## config.mk

```make
export PLATFORM = ihp-sg13g2
export DESIGN_NAME = logsoftmax_row_sequencer
export DESIGN_NICKNAME = d
export VERILOG_FILES = /design/src/rtl/logsoftmax_row_sequencer.sv
export SDC_FILE = /design/constraint.sdc
export NUM_CORES = 1
export LEC_CHECK = 0
export BUFFER_PORTS_ARGS = -buffer_cell sg13g2_buf_2
export CAP_MARGIN = 10
export CELL_PAD_IN_SITES_DETAIL_PLACEMENT = 0
export CELL_PAD_IN_SITES_GLOBAL_PLACEMENT = 1
export CORE_MARGIN = 24
export CORE_UTILIZATION = 41
export CTS_CLUSTER_SIZE = 5
export DETAILED_ROUTE_END_ITERATION = 12
export GPL_ROUTABILITY_DRIVEN = 1
export PLACE_DENSITY = 0.76
export SYNTH_ARGS = -nofsm -noshare
export SYNTH_HDL_FRONTEND = slang
export SYNTH_SLANG_ARGS = --single-unit
```

## constraint.sdc

```tcl
create_clock -name clk -period 1.5 [get_ports clk]
set_input_delay 0.225 -clock clk [delete_from_list [all_inputs] [get_ports clk]]
set_output_delay 0.225 -clock clk [all_outputs]
set_load 0.02 [all_outputs]
```

## src/rtl/logsoftmax_row_sequencer.sv

```systemverilog
`default_nettype none
// ============================================================================
// Module : logsoftmax_row_sequencer
// Three-pass (max / sum / out) control sequencer for the row-wise LogSoftmax datapath.
// Rev    : 1.0
// ============================================================================
module logsoftmax_row_sequencer #(
   parameter int ROW_LEN = 1024,
   parameter int ADDR_W  = 10
) (
   input  logic              clk,
   input  logic              rst_n,
   input  logic              start,
   input  logic [ADDR_W:0]   row_len,
   output logic              busy,
   output logic              done,
   output logic              err,
   output logic              rd_en,
   output logic [ADDR_W-1:0] rd_addr,
   output logic [1:0]        phase,
   output logic              acc_clr,
   output logic              acc_en,
   output logic              lse_req,
   input  logic              lse_ack,
   output logic              out_valid,
   output logic              out_last,
   input  logic              out_ready
);

   typedef enum logic [2:0] {
      S_IDLE      = 3'd0,
      S_MAX       = 3'd1,
      S_MAX_DRAIN = 3'd2,
      S_SUM       = 3'd3,
      S_SUM_DRAIN = 3'd4,
      S_LOG       = 3'd5,
      S_OUT       = 3'd6,
      S_DONE      = 3'd7
   } state_t;

   localparam logic [1:0]      PH_IDLE   = 2'd0;
   localparam logic [1:0]      PH_MAX    = 2'd1;
   localparam logic [1:0]      PH_SUM    = 2'd2;
   localparam logic [1:0]      PH_OUT    = 2'd3;
   localparam logic [ADDR_W:0] C_ROW_LEN = (ADDR_W+1)'(ROW_LEN);

   state_t            state_q, state_d;
   logic [ADDR_W-1:0] last_q, last_d;
   logic [ADDR_W-1:0] addr_q, addr_d;
   logic              pend_q, pend_d;
   logic              acc_clr_q, acc_clr_d;
   logic              acc_en_q, acc_en_d;
   logic              out_valid_q, out_valid_d;
   logic              out_last_q, out_last_d;
   logic              err_q, err_d;
   logic              busy_q, busy_d;
   logic              done_q, done_d;
   logic              lse_req_q, lse_req_d;
   logic [1:0]        phase_q, phase_d;

   logic              w_rd_issue;
   logic              w_hs;
   logic              w_at_last;
   logic              w_len_ok;
   logic [ADDR_W:0]   w_len_m1;

   // pend_q marks "addresses remain"; in OUT the strobe is additionally gated
   // by output-stage space so a held element is never overwritten.
   assign w_rd_issue = pend_q && (!out_valid_q || out_ready);
   assign w_hs       = out_valid_q && out_ready;
   assign w_at_last  = (addr_q == last_q);
   assign w_len_ok   = (row_len != '0) && (row_len <= C_ROW_LEN);
   assign w_len_m1   = row_len - (ADDR_W+1)'(1);

   always_comb begin
      state_d     = state_q;
      last_d      = last_q;
      addr_d      = addr_q;
      pend_d      = pend_q;
      acc_clr_d   = 1'b0;
      err_d       = err_q;
      out_valid_d = out_valid_q;
      out_last_d  = out_last_q;
      acc_en_d    = w_rd_issue && ((state_q == S_MAX) || (state_q == S_SUM));

      case (state_q)
         S_IDLE: begin
            if (start) begin
               if (w_len_ok) begin
                  last_d    = w_len_m1[ADDR_W-1:0];
                  addr_d    = '0;
                  pend_d    = 1'b1;
                  acc_clr_d = 1'b1;
                  err_d     = 1'b0;
                  state_d   = S_MAX;
               end else begin
                  err_d   = 1'b1;
                  state_d = S_DONE;
               end
            end
         end
         S_MAX, S_SUM: begin
            if (w_at_last) begin
               pend_d  = 1'b0;
               state_d = (state_q == S_MAX) ? S_MAX_DRAIN : S_SUM_DRAIN;
            end else begin
               addr_d = addr_q + ADDR_W'(1);
            end
         end
         S_MAX_DRAIN: begin
            addr_d    = '0;
            pend_d    = 1'b1;
            acc_clr_d = 1'b1;
            state_d   = S_SUM;
         end
         S_SUM_DRAIN: state_d = S_LOG;
         S_LOG: begin
            if (lse_ack) begin
               addr_d  = '0;
               pend_d  = 1'b1;
               state_d = S_OUT;
            end
         end
         S_OUT: begin
            if (w_rd_issue) begin
               out_valid_d = 1'b1;
               out_last_d  = w_at_last;
               if (w_at_last) pend_d = 1'b0;
               else           addr_d = addr_q + ADDR_W'(1);
            end else if (w_hs) begin
               out_valid_d = 1'b0;
               out_last_d  = 1'b0;
            end
            if (w_hs && out_last_q) state_d = S_DONE;
         end
         S_DONE:  state_d = S_IDLE;
         default: state_d = S_IDLE;
      endcase

      // Status strobes are decoded from the next state so they register alongside it.
      busy_d    = (state_d != S_IDLE) && (state_d != S_DONE);
      done_d    = (state_d == S_DONE);
      lse_req_d = (state_d == S_LOG);
      case (state_d)
         S_MAX, S_MAX_DRAIN:        phase_d = PH_MAX;
         S_SUM, S_SUM_DRAIN, S_LOG: phase_d = PH_SUM;
         S_OUT:                     phase_d = PH_OUT;
         default:                   phase_d = PH_IDLE;
      endcase
   end

   always_ff @(posedge clk or negedge rst_n) begin
      if (!rst_n) begin
         state_q     <= S_IDLE;
         last_q      <= '0;
         addr_q      <= '0;
         pend_q      <= 1'b0;
         acc_clr_q   <= 1'b0;
         acc_en_q    <= 1'b0;
         out_valid_q <= 1'b0;
         out_last_q  <= 1'b0;
         err_q       <= 1'b0;
         busy_q      <= 1'b0;
         done_q      <= 1'b0;
         lse_req_q   <= 1'b0;
         phase_q     <= PH_IDLE;
      end else begin
         state_q     <= state_d;
         last_q      <= last_d;
         addr_q      <= addr_d;
         pend_q      <= pend_d;
         acc_clr_q   <= acc_clr_d;
         acc_en_q    <= acc_en_d;
         out_valid_q <= out_valid_d;
         out_last_q  <= out_last_d;
         err_q       <= err_d;
         busy_q      <= busy_d;
         done_q      <= done_d;
         lse_req_q   <= lse_req_d;
         phase_q     <= phase_d;
      end
   end

   assign busy      = busy_q;
   assign done      = done_q;
   assign err       = err_q;
   assign rd_en     = w_rd_issue;
   assign rd_addr   = addr_q;
   assign phase     = phase_q;
   assign acc_clr   = acc_clr_q;
   assign acc_en    = acc_en_q;
   assign lse_req   = lse_req_q;
   assign out_valid = out_valid_q;
   assign out_last  = out_last_q;

endmodule
`default_nettype wire

```

## ihp-sg13g2_excerpts/config.mk

```make
# Excerpt of ihp-sg13g2/config.mk
# A value set with ?= is a default, which the design's own settings replace.
export DONT_USE_CELLS += \
sg13g2_lgcp_1 \
sg13g2_sighold \
sg13g2_slgcp_1 \
sg13g2_dfrbp_2
export IO_PLACER_V ?= Metal2
export IO_PLACER_H ?= Metal3
export CORE_MARGIN ?= 17.5
export PLACE_DENSITY ?= 0.65
export MIN_ROUTING_LAYER    ?= Metal2
export MAX_ROUTING_LAYER    ?= Metal5
```

## ihp-sg13g2_excerpts/tech.lef

```lef
# Excerpt of ihp-sg13g2/lef/sg13g2_tech.lef
LAYER Metal1
  TYPE ROUTING ;
  DIRECTION HORIZONTAL ;
  PITCH 0.42 ;
  WIDTH 0.16 ;
END Metal1
LAYER Metal2
  TYPE ROUTING ;
  DIRECTION VERTICAL ;
  PITCH 0.48 ;
  WIDTH 0.20 ;
END Metal2
LAYER Metal3
  TYPE ROUTING ;
  DIRECTION HORIZONTAL ;
  PITCH 0.42 ;
  WIDTH 0.20 ;
END Metal3
LAYER Metal4
  TYPE ROUTING ;
  DIRECTION VERTICAL ;
  PITCH 0.48 ;
  WIDTH 0.20 ;
END Metal4
LAYER Metal5
  TYPE ROUTING ;
  DIRECTION HORIZONTAL ;
  PITCH 0.42 ;
  WIDTH 0.20 ;
END Metal5
# Excerpt of ihp-sg13g2/lef/sg13g2_stdcell.lef
SITE CoreSite
  CLASS CORE ;
  SIZE 0.48 BY 3.78 ;
END CoreSite
```

## ihp-sg13g2_excerpts/setRC.tcl

```tcl
# Excerpt of ihp-sg13g2/setRC.tcl
# Resistance in kohm and capacitance in pF, per um of wire. Final timing uses extracted values instead.
set_layer_rc -layer Metal2 -resistance 2.53519E-03 -capacitance 1.69121E-04
set_layer_rc -layer Metal3 -resistance 1.54329E-03 -capacitance 1.82832E-04
set_layer_rc -layer Metal4 -resistance 6.31424E-04 -capacitance 1.66454E-04
set_layer_rc -layer Metal5 -resistance 6.84051E-04 -capacitance 8.57431E-05
set_wire_rc -signal -resistance 2.07259E-03 -capacitance 1.73072E-04
set_wire_rc -clock -resistance 2.48603E-03 -capacitance 1.44812E-04
```

## ihp-sg13g2_excerpts/cells.lib

```liberty
/* Parts of the Liberty data used for synthesis and timing (excerpt, values as in the source).
   Cells: for some kinds of gate, the type with the most total area after synthesis of the first
   run. It also covers part of the worst setup path after synthesis of the first run. Delay tables
   are given for some arcs of that path. Everything else is left out. */
/* ihp-sg13g2/lib/sg13g2_stdcell_typ_1p20V_25C.lib */
library (sg13g2_stdcell_typ_1p20V_25C) {
  delay_model : table_lookup;
  capacitive_load_unit (1,pf);
  leakage_power_unit : "1pW";
  time_unit : "1ns";
  voltage_unit : "1V";
  nom_temperature : 25;
  nom_voltage : 1.2;
  operating_conditions (sg13g2_stdcell_typ_1p20V_25C) {
    process : 1;
    temperature : 25;
    voltage : 1.2;
  }
  lu_table_template (TIMING_DELAY_7x7ds1) {
    variable_1 : input_net_transition;
    variable_2 : total_output_net_capacitance;
  }
  cell (sg13g2_a21oi_1) {
    area : 9.072;
    cell_leakage_power : 114.477;
    pin (Y) {
      direction : "output";
      function : "!((A1*A2)+B1)";
      max_capacitance : 0.3;
    }
    pin (A1) {
      direction : "input";
      capacitance : 0.00301392;
    }
    pin (A2) {
      direction : "input";
      capacitance : 0.00304949;
    }
    pin (B1) {
      direction : "input";
      capacitance : 0.00287829;
    }
  }
  cell (sg13g2_and4_1) {
    area : 14.5152;
    pin (X) {
      direction : "output";
      function : "(A*B*C*D)";
      max_capacitance : 0.3;
      timing () {
        related_pin : "C";
        timing_sense : positive_unate;
        timing_type : combinational;
        cell_rise (TIMING_DELAY_7x7ds1) {
          index_1 ("0.0186, 0.0966, 0.174, 0.3294, 0.6408, 1.263, 2.5074");
          index_2 ("0.001, 0.0234, 0.039, 0.0648, 0.108, 0.18, 0.3");
          values ( \
            "0.135677, 0.218892, 0.264012, 0.336482, 0.456441, 0.65585, 0.988265", \
            "0.163985, 0.247489, 0.292928, 0.36531, 0.48539, 0.684994, 1.01794", \
            "0.185561, 0.270213, 0.315775, 0.388469, 0.508559, 0.708161, 1.04128", \
            "0.219531, 0.307341, 0.353256, 0.42628, 0.546785, 0.74646, 1.07889", \
            "0.270197, 0.363509, 0.410133, 0.483019, 0.603446, 0.803371, 1.13614", \
            "0.337828, 0.445484, 0.495133, 0.56716, 0.688023, 0.887675, 1.21953", \
            "0.431613, 0.562597, 0.6174, 0.694354, 0.817206, 1.01706, 1.35046" \
          );
        }
      }
    }
    pin (A) {
      direction : "input";
      capacitance : 0.00236977;
    }
    pin (B) {
      direction : "input";
      capacitance : 0.00249579;
    }
    pin (C) {
      direction : "input";
      capacitance : 0.00249119;
    }
    pin (D) {
      direction : "input";
      capacitance : 0.00249915;
    }
  }
  cell (sg13g2_dfrbpq_1) {
    area : 48.9888;
    cell_leakage_power : 510.516;
    pin (Q) {
      direction : "output";
      function : "IQ";
      max_capacitance : 0.3;
    }
    pin (CLK) {
      direction : "input";
      capacitance : 0.00276968;
    }
    pin (D) {
      direction : "input";
      capacitance : 0.00141962;
    }
    pin (RESET_B) {
      direction : "input";
      capacitance : 0.00508666;
    }
    ff (IQ,IQN) {
      clear : "RESET_B'";
      clocked_on : "CLK";
      next_state : "D";
    }
  }
  cell (sg13g2_mux2_1) {
    area : 18.144;
    pin (X) {
      direction : "output";
      function : "(!S*A0)+(S*A1)";
      max_capacitance : 0.3;
      timing () {
        related_pin : "A0";
        timing_sense : positive_unate;
        timing_type : combinational;
        cell_rise (TIMING_DELAY_7x7ds1) {
          index_1 ("0.0186, 0.0966, 0.174, 0.3294, 0.6408, 1.263, 2.5074");
          index_2 ("0.001, 0.0234, 0.039, 0.0648, 0.108, 0.18, 0.3");
          values ( \
            "0.0777625, 0.147273, 0.190965, 0.26268, 0.382368, 0.581847, 0.913768", \
            "0.112718, 0.182556, 0.226343, 0.298075, 0.417865, 0.617136, 0.948978", \
            "0.136505, 0.207222, 0.25115, 0.32316, 0.442973, 0.642231, 0.974335", \
            "0.170835, 0.242963, 0.286643, 0.35909, 0.479003, 0.678387, 1.01013", \
            "0.218396, 0.296652, 0.339802, 0.411553, 0.53116, 0.730301, 1.06282", \
            "0.278558, 0.370748, 0.41202, 0.483438, 0.602774, 0.802315, 1.13396", \
            "0.350312, 0.463567, 0.511556, 0.583101, 0.703297, 0.902573, 1.23461" \
          );
        }
      }
    }
    pin (A0) {
      direction : "input";
      capacitance : 0.00278055;
    }
    pin (A1) {
      direction : "input";
      capacitance : 0.00288461;
    }
    pin (S) {
      direction : "input";
      capacitance : 0.00505031;
    }
  }
  cell (sg13g2_xnor2_1) {
    area : 14.5152;
    cell_leakage_power : 194.767;
    pin (Y) {
      direction : "output";
      function : "!(A^B)";
      max_capacitance : 0.3;
    }
    pin (A) {
      direction : "input";
      capacitance : 0.00562179;
    }
    pin (B) {
      direction : "input";
      capacitance : 0.00508831;
    }
  }
}
```

# Use of the excerpt's cells after synthesis of the first run
# synth_cell_usage
cell_type	count	area_um2
dfrbpq_1	34	1665.6
a21oi_1	22	199.6
xnor2_1	13	188.7
and4_1	5	72.6
mux2_1	4	72.6
types not in the excerpt (30)	162	1581.8
all cells	240	3780.8

# Cell delays on the worst setup path before layout of the first run
# OpenSTA, ideal clock, no wires.
# synth_launch
path_type	input -> register
port_arrival_ns	0.2250
# synth_path_arcs
cell_type	arc	edges	in_slew_ns	fanout	output_load_pF	cell_delay_ns
or4_2	A to X	fall to fall	0.0000	5	0.0191	0.2672
nor4_2	C to Y	fall to rise	0.0794	3	0.0133	0.1843
xor2_1	B to X	rise to fall	0.1754	3	0.0088	0.1314
a221oi_1	A2 to Y	fall to rise	0.0963	1	0.0039	0.1744
buf_4	A to X	rise to rise	0.1190	7	0.0247	0.1409
and4_1	C to X	rise to rise	0.0455	1	0.0028	0.1522
mux2_1	A0 to X	rise to rise	0.0407	1	0.0014	0.0889
# synth_path_end
arrival_time_ns	1.3644
t_required_ns	1.3821
path_slack_ns	0.0178

==> impl_metrics.env, run 1 <==
export IMPL_fp_row_count=24
export IMPL_chipWidth_um=144
export IMPL_hold_buffers=0
export IMPL_relSlewSlack_pct=87.8
export IMPL_yosys_top_cells_area="dfrbpq_1 (44%), a21oi_1 (5.3%), xnor2_1 (5.0%)"
export IMPL_cts_buffer_depth=2
export IMPL_syn_inst=240
export IMPL_ys_ff_latch=34
export IMPL_wl_per_cell_um=23.9
export IMPL_grt_setup_unrepaired="false"
export IMPL_drive_gt1_share_pct=18.2
export IMPL_yosysSeqAreaShare_pct=44.1
export IMPL_fin_crit_sh_pct=90.5
export IMPL_yosysMostFrequentCell="dfrbpq_1"
export IMPL_stdcell_count=330
export IMPL_yosys_area_top_type_share_pct=44.1
export IMPL_seqCellArea_mm2=0.00167
export IMPL_synth_comb_area_leader="simple AND/OR/NAND/NOR gates"
export IMPL_synth_xor_area_share_pct=6.91
export IMPL_p_leak_nw=281
export IMPL_synth_area_per_cell_um2=15.8
export IMPL_syn_nets=256
export IMPL_tightest_slew_ps=306
export IMPL_setup_tns_ps=0
export IMPL_fmax_ghz=0.737
export IMPL_synth_area_mm2=0.00378
export IMPL_gp_congestion=0.480
export IMPL_clk_latency_ps=240
export IMPL_tap_cells=0
export IMPL_critPathKind="in2reg"
export IMPL_drv_slew=0
export IMPL_fin_hold_ws_ps=217
export IMPL_grt_pass1_vias=1976
export IMPL_grt_usage_pct=5.33
export IMPL_synth_compound_area_share_pct=15.3
export IMPL_ys_warn_count=1
export IMPL_antenna_left=0
export IMPL_status="finished, final reports clean"
export IMPL_fin_nets=342
export IMPL_die_h_um=144
export IMPL_cts_sinks=34
export IMPL_setup_violations_final=0
export IMPL_port_buffers=36
export IMPL_grt_max_degree=9
export IMPL_ios=37
export IMPL_cp_required_ps=1600
export IMPL_ir_drop_v=0.0135
export IMPL_ys_flop_type="dfrbpq_1"
export IMPL_first_iter_violations=65
export IMPL_dp_cells=314
export IMPL_hold_viol=0
export IMPL_overflow=0
export IMPL_vias=1941
export IMPL_firstDrtPassIters=4
export IMPL_hpwl_um=6280
export IMPL_start_util_pct=43.4
export IMPL_die_area_mm2=0.0207
export IMPL_worstPathArrival_ps=1450
export IMPL_wl_um=7890
export IMPL_numCtsBuffers=9
export IMPL_cp_start_kind="input port"
export IMPL_yosysTopAreaCell="dfrbpq_1"
export IMPL_fillers=519
export IMPL_synthSimpleGateAreaFrac_pct=24.4
export IMPL_worstPathMaxFanout=8
export IMPL_fanout_violations=0
export IMPL_viasPerCell=5.88
export IMPL_drc_errors=0
export IMPL_antenna_found_initial=0
export IMPL_clk_pin_slew_ps=40
export IMPL_syn2layout_area_growth_pct=19.8
export IMPL_h_tree_depth=3
export IMPL_synth_common_cells="dfrbpq_1 (34), a21oi_1 (22), nor2_1 (21), inv_1 (18), xnor2_1 (13)"
export IMPL_multiInputGateArea_mm2=0.00186
export IMPL_maxCapViolations=0
export IMPL_clock_root_buffer="buf_4"
export IMPL_holdCritPathClass="in2async"
export IMPL_post_place_ws_ps=-81.8
export IMPL_cts_tree="built"
export IMPL_muxShareOfSynthArea_pct=2.45
export IMPL_cp_end_kind="flop"
export IMPL_skew_ps=9.20
export IMPL_synth_cell_type_count=35
export IMPL_core_area_mm2=0.00871
export IMPL_period_needed_ps=1360
export IMPL_utilization_pct=52.0
export IMPL_grt_pass1_wl_um=12600
export IMPL_num_antenna_cells=0
export IMPL_setup_slack_ps=142
export IMPL_cellPowerDensity_mw_per_mm2=810
==> cell families after synthesis <==
| kind of cell | Yosys count |
|---|---|
| xor+xnor | 18 |
| flops | 34 |
| mux | 5 |
| simple gates | 98 |
| buf+inv | 29 |
| compound gates | 56 |
==> where the power goes <==
part | internal [mW] | total (mW) | switching [mW]
sequential | 1.68 | 1.85 | 0.172
clock | 0.232 | 0.466 | 0.234
combinational | 0.607 | 1.35 | 0.747
==> flip-flops by register name, indices dropped and copies added (netlist names), 2 cells and up <==
register  flops
last_q       10
rd_addr      10
state_q       3
phase         2
==> timing repair <==
action                     CTS  global route
setup buffers                0             1
setup endpoints to repair    0             6
resized for setup            0             1
==> placed cells by master, fill, tap and decap left out, types with 2 or more instances in the layout <==
cell type  synthesis  routed
buf_1              3      42
buf_2              1      40
dfrbpq_1          34      33
inv_1             18      24
a21oi_1           22      22
nor2_1            21      21
xnor2_1           13      13
nor2b_1           11      11
o21ai_1           11      11
buf_4              4      11
nor3_1            10      10
nand3_1           10      10
nand2_1           10      10
a22oi_1           10      10
nand4_1            9       9
a21o_1             9       9
and4_1             5       5
and2_1             5       5
xor2_1             5       5
nand2b_1           4       4
mux2_1             4       4
a221oi_1           3       3
or2_1              2       2
and3_1             2       2
nor4_1             2       2
buf_8              3       2
==> through the flow <==
step	total power, mW	area (um2)
2_1_floorplan	2.79	3780
3_3_place_gp	3.20	4360
3_5_place_dp	3.21	4360
4_1_cts	3.69	4520
5_1_grt	3.93	4530
6_report	3.67	4530
==> layout make-up <==
| class | instances | share of cell area [%] |
|---|---|---|
| clock buffers | 9 | 2.88 |
| clock inverters | 6 | 0.721 |
| inverters | 18 | 2.16 |
| multi-input cells | 177 | 41.0 |
| flip-flops and latches | 34 | 36.8 |
| repair buffers | 86 | 16.4 |
==> layer usage <==
metal   up-vias  GRT usage (%)  wire length [um]
Metal1     1050              -                 -
Metal2      865           13.9              4300
Metal3       26           8.11              3440
Metal4        0              0               152
Metal5        -              0                 0
==> worst max-delay path, cell delays in order <==
cell      delay [ps]
buf_2             60
or4_2            270
nor4_2           160
xor2_1           120
a221oi_1         170
buf_2            160
buf_8            110
nand3_1           80
o21ai_1          110
==> final timing paths <==
check | startpoint | end | slack, ps | cells after the start
max | row_len[2] | rd_addr[4] | 140 | 9
min reg2reg | err | err | 290 | 2
max in group asynchronous | rst_n | err | 910 | 3
min in group clk | row_len[7] | last_q[7] | 220 | 3
min | rst_n | out_valid | 220 | 1
max reg2reg | rd_addr[3] | rd_addr[4] | 150 | 8
Note: power is estimated with default switching activity, not from simulation.
==> inputs of run 2 (changes only) <==
CORE_ASPECT_RATIO = 0.6   (was unset)
==> run 2 against run 1 <==
Effect of this change:
- final cell count decreased by 0.91%
- first-iteration DRC count increased by 7.7%
- global-route usage increased by 0.081 points
- via count shrank 2.0%
- final area decreased by 0.52%
- sequential power about the same
- die area up 1.5%
- sequential share of layout area increased by 0.19 points
- setup slack lost 14 ps
- non-clock buffer count is 3 lower
- sequential cell count stayed put
- largest cell class unchanged
- largest power group unchanged
==> impl_metrics.env, run 2 (same netlist as run 1, synthesis figures left out) <==
export IMPL_status="finished, final reports clean"
export IMPL_syn2layout_area_growth_pct=19.2
export IMPL_final_cell_mix="buf_1 (42), buf_2 (38), dfrbpq_1 (33)"
export IMPL_clock_root_buffer="buf_4"
export IMPL_pwr_share_comb_pct=36.0
export IMPL_gp_congestion=0.498
export IMPL_numCtsBuffers=9
export IMPL_drv_slew=0
export IMPL_tightest_slew_ps=253
export IMPL_vias=1903
export IMPL_mostFrequentLayoutCell="buf_1"
export IMPL_cp_start_kind="flop"
export IMPL_cts_buffer_depth=2
export IMPL_crit_family="simple AND/OR/NAND/NOR gates"
export IMPL_cp_end_kind="flop"
export IMPL_fp_row_count=19
export IMPL_port_buffers=36
export IMPL_fillers=541
export IMPL_p_leak_nw=293
export IMPL_fin_crit_sh_pct=91.4
export IMPL_skew_ps=8.98
export IMPL_cts_sinks=34
export IMPL_ios=37
export IMPL_viasPerCell=5.82
export IMPL_drc_errors=0
export IMPL_grt_max_degree=9
export IMPL_clk_latency_ps=230
export IMPL_switching_share_pct=31.5
export IMPL_postCtsSetupRepairBufs=0
export IMPL_ir_drop_v=0.0109
export IMPL_cellPowerDensity_mw_per_mm2=803
export IMPL_fin_nets=339
export IMPL_fmax_ghz=0.729
export IMPL_first_iter_violations=70
export IMPL_chipWidth_um=172
export IMPL_h_tree_depth=3
export IMPL_drive_gt1_share_pct=17.4
export IMPL_wl_um=7830
export IMPL_worstPathArrival_ps=1460
export IMPL_worstPathMaxFanout=6
export IMPL_hold_viol=0
export IMPL_die_area_mm2=0.0210
export IMPL_critPathKind="reg2reg"
export IMPL_grt_usage_pct=5.41
export IMPL_pwr_share_seq_pct=51.3
export IMPL_die_h_um=122
export IMPL_grt_pass1_vias=2041
export IMPL_wl_per_cell_um=23.9
export IMPL_antenna_found_initial=0
export IMPL_relSlewSlack_pct=89.9
export IMPL_hpwl_um=6430
export IMPL_ctsResizeCount=0
export IMPL_setup_violations_final=0
export IMPL_fanout_violations=0
export IMPL_clk_pin_slew_ps=50
export IMPL_crit_path_max_incr_delay_ps=260
export IMPL_slowest_stage="dfrbpq_1"
export IMPL_maxCapViolations=0
export IMPL_start_util_pct=42.5
export IMPL_cp_required_ps=1590
export IMPL_setup_tns_ps=0
export IMPL_crit_path_cell_trace="xnor2_1 > and4_1 > nand3_1 > a21oi_1 > nand2b_1 > nand4_1"
export IMPL_grt_pass1_wl_um=12600
export IMPL_power_internal_mw=2.48
export IMPL_overflow=0
export IMPL_p_sw_mw=1.14
export IMPL_hold_buffers=0
export IMPL_firstDrtPassIters=4
export IMPL_grt_setup_unrepaired="false"
export IMPL_num_antenna_cells=0
export IMPL_core_area_mm2=0.00889
export IMPL_antenna_left=0
export IMPL_clkPwrFrac_pct=12.7
export IMPL_tap_cells=0
export IMPL_cts_tree="built"
export IMPL_fin_hold_ws_ps=229
export IMPL_period_needed_ps=1370
export IMPL_holdCritPathClass="in2async"
export IMPL_critPathBufInv=0
-- run 2: changes by cell type in the layout (fill, tap and decap cells not counted) --
cell,previous run,this run
buf_2,40,38
buf_8,2,3
buf_4,11,9
-- run 2: area by class of cell --
cell class	count	area (um2)	area share (%)
clock buffer	9	131	2.90
clock inverter	6	32.7	0.725
inverter	18	98.0	2.17
multi-input combinational	177	1860	41.2
sequential	34	1670	37.0
timing repair buffer	83	720	16.0
-- run 2: routing by layer --
layer	wire length, um	GRT usage (%)
Metal5	0	0
Metal4	43	0
Metal3	4200	10.2
Metal2	3580	11.5
-- run 2: power by group through the flow --
stage	Combinational (mW)	Clock (mW)	Sequential, mW
after CTS	1.31	0.474	1.86
final	1.30	0.461	1.86
after floorplan	0.890	0	1.90
after global placement	1.30	0	1.87
after detailed placement	1.30	0	1.87
after global routing	1.47	0.515	1.90
-- run 2: worst paths after layout --
kind                                  from         end  slack [ps]  cells past startpoint
worst max register to register  rd_addr[0]        busy         130                      6
worst min-delay path                 rst_n   last_q[9]         230                      1
worst min register to register         err         err         300                      2
max in group asynchronous            rst_n  rd_addr[2]         980                      2
min in group clk                row_len[7]   last_q[7]         240                      3
worst max-delay path            rd_addr[0]        busy         130                      6
-- run 2: metrics by stage --
step	utilization (%)	worst slack (ps)	power [mW]	instance area (um2)	instances
floorplan	-	17.8	2.79	3780	240
global placement	48.8	-91.1	3.17	4340	312
detailed placement	48.8	-84.3	3.18	4340	312
CTS	50.7	137	3.65	4510	327
global route	50.7	6.47	3.88	4510	327
finish	50.7	129	3.62	4510	327
==> inputs of run 3 (changes only) <==
ABC_AREA = 1   (was unset)
CORE_MARGIN = unset   (was 24)
CORE_UTILIZATION = 39   (was 41)
PLACE_DENSITY = 0.75   (was 0.76)
==> run 3 against run 2 <==
Effect of this change:
- non-clock buffer count fell by 2
- count of clock-buffer cells in the layout unchanged
- combinational power decreased by 4%
- final area down 3.3%
- setup slack better by 12 ps
- register-to-register slack barely moved
- sequential power is 4% lower
- area after synthesis is 7.5% lower
- sequential share of layout area grew 1.4 points
- global-route usage up 0.46 points
- critical endpoint unchanged
- sequential cell count did not move
==> impl_metrics.env, run 3 <==
export IMPL_fanout_violations=0
export IMPL_antenna_found_initial=0
export IMPL_cts_buffer_depth=2
export IMPL_pwr_share_comb_pct=35.8
export IMPL_drv_slew=0
export IMPL_hold_buffers=0
export IMPL_fmax_ghz=0.736
export IMPL_first_iter_violations=59
export IMPL_numCtsBuffers=9
export IMPL_holdCritPathClass="in2async"
export IMPL_port_buffers=36
export IMPL_status="finished, final reports clean"
export IMPL_relSlewSlack_pct=90.2
export IMPL_core_area_mm2=0.00876
export IMPL_worstPathArrival_ps=1470
export IMPL_ys_warn_count=1
export IMPL_fillers=540
export IMPL_cellPowerDensity_mw_per_mm2=804
export IMPL_ios=37
export IMPL_start_util_pct=40.0
export IMPL_gp_congestion=0.467
export IMPL_yosys_area_top_type_share_pct=47.6
export IMPL_num_antenna_cells=0
export IMPL_ys_flop_type="dfrbpq_1"
export IMPL_hold_viol=0
export IMPL_maxCapViolations=0
export IMPL_clk_pin_slew_ps=40
export IMPL_grt_pass1_wl_um=11300
export IMPL_ys_ff_latch=34
export IMPL_cts_tree="built"
export IMPL_ir_drop_v=0.0224
export IMPL_post_place_ws_ps=-82.5
export IMPL_cp_required_ps=1610
export IMPL_pwr_share_seq_pct=51.2
export IMPL_syn2layout_area_growth_pct=24.6
export IMPL_yosys_top_cells_area="dfrbpq_1 (48%), nand2_1 (8.3%), nor2_1 (6.2%)"
export IMPL_yosysMostFrequentCell="nand2_1"
export IMPL_reg2regPathDepth=12
export IMPL_firstDrtPassIters=4
export IMPL_wl_metal3_um=3410
export IMPL_fp_row_count=19
export IMPL_die_area_mm2=0.0170
export IMPL_drive_gt1_share_pct=21.5
export IMPL_syn_nets=262
export IMPL_fin_nets=352
export IMPL_synth_cell_type_count=23
export IMPL_antenna_left=0
export IMPL_period_needed_ps=1360
export IMPL_grt_max_degree=9
export IMPL_wl_metal4_um=93
export IMPL_synth_area_mm2=0.00350
export IMPL_overflow=0
export IMPL_cts_sinks=34
export IMPL_power_internal_mw=2.45
export IMPL_die_h_um=108
export IMPL_viasPerCell=5.22
export IMPL_fin_crit_sh_pct=90.6
export IMPL_wl_um=6830
export IMPL_yosysTopAreaCell="dfrbpq_1"
export IMPL_tap_cells=0
export IMPL_tightest_slew_ps=246
export IMPL_drc_errors=0
export IMPL_hpwl_um=5470
export IMPL_cp_end_kind="flop"
export IMPL_clk_latency_ps=220
export IMPL_switching_share_pct=30.1
export IMPL_metal2Wirelength_um=3320
export IMPL_clock_root_buffer="buf_4"
export IMPL_p_leak_nw=291
export IMPL_yosysSeqAreaShare_pct=47.6
export IMPL_h_tree_depth=3
export IMPL_p_sw_mw=1.06
export IMPL_critPathKind="reg2reg"
export IMPL_mostFrequentLayoutCell="buf_1"
export IMPL_vias=1775
export IMPL_grt_pass1_vias=1906
export IMPL_syn_inst=246
export IMPL_wl_per_cell_um=20.1
export IMPL_utilization_pct=49.8
export IMPL_rrSetupSlack_ps=140
export IMPL_final_cell_mix="buf_1 (40), inv_1 (39), nand2_1 (38), buf_2 (38), dfrbpq_1 (30)"
export IMPL_synth_area_per_cell_um2=14.2
export IMPL_setup_slack_ps=141
export IMPL_clkPwrFrac_pct=13.0
export IMPL_grt_usage_pct=5.87
export IMPL_skew_ps=7.01
export IMPL_setup_violations_final=0
export IMPL_cp_start_kind="flop"
export IMPL_worstPathMaxFanout=8
export IMPL_synth_common_cells="nand2_1 (40), dfrbpq_1 (34), inv_1 (34), nor2_1 (30), o21ai_1 (23)"
export IMPL_chipWidth_um=157
-- run 3: changes by cell type in the layout (fill, tap and decap cells not counted), moves of 6 or more --
cell     delta
nor2_2      +6
a21o_1      -6
inv_1      +15
nor2b_1     -6
nand2_1    +28
o21ai_1    +12
a22oi_1    -10
-- run 3: metal layers --
| layer | vias up | track usage, % | part of all wire [%] |
|---|---|---|---|
| Metal3 | 17 | 11.4 | 50 |
| Metal4 | 2 | 0 | 1.4 |
| Metal1 | 1003 | - | - |
| Metal2 | 753 | 12.1 | 49 |
| Metal5 | - | 0 | 0.015 |
-- run 3: through the flow --
stage | cell area [um2] | std cells | setup TNS [ps] | hold slack, ps | total power [mW]
2_1_floorplan | 3500 | 246 | 0 | 273 | 2.57
3_5_place_dp | 4130 | 324 | -778 | 289 | 3.03
5_1_grt | 4360 | 340 | -21.9 | 207 | 3.75
4_1_cts | 4300 | 339 | 0 | 219 | 3.51
3_3_place_gp | 4130 | 324 | -230 | 293 | 3.01
6_report | 4360 | 340 | 0 | 228 | 3.50
-- run 3: final cells by class --
type	instances	area [um2]	share of cell area [%]
timing repair buffer	81	697	16.0
multi-input combinational	174	1630	37.3
clock buffer	9	131	3.00
clock inverter	6	32.7	0.749
sequential	34	1670	38.4
inverter	36	201	4.62
-- run 3: repair_timing --
item                                   4_1_cts  5_1_grt
endpoints found under the hold margin        0        0
gates resized for setup                      0       13
setup buffers                                0        1
setup endpoints to repair                    0        7
-- run 3: power groups by stage --
stage          logic [mW]  clock network, mW  registers [mW]
2_1_floorplan       0.711                  0            1.86
6_report             1.25              0.456            1.79
4_1_cts              1.23              0.475            1.80
3_3_place_gp         1.21                  0            1.80
3_5_place_dp         1.23                  0            1.81
5_1_grt              1.41              0.517            1.82
-- run 3: cell families (layout without fill, tap and decap cells) --
family          count (synthesis)  count (layout)  synth area share (%)
compound gates                 44              44                  11.7
xor+xnor                       16              16                  6.64
buf+inv                        38             132                  7.05
flops                          34              34                  47.6
simple gates                  114             114                  27.0
-- run 3: worst paths after layout --
path / from / to
worst max register to register: state_q[2] / busy
worst min register to register: err / err
min in group clk: row_len[0] / last_q[0]
worst min-delay path: rst_n / out_last
worst max-delay path: state_q[2] / busy
max in group asynchronous: rst_n / rd_addr[0]
-- run 3: worst max-delay path, cell delays in order (launching register included) --
cell,delay (ps)
dfrbpq_1,280
inv_1,120
nor3_1,150
nand2b_1,110
o21ai_1,110
nor3_2,70
nand2_2,60
inv_1,40
nor2_1,60
nand3_1,110
nand2_1,50
nor2_1,60
nand2_1,30
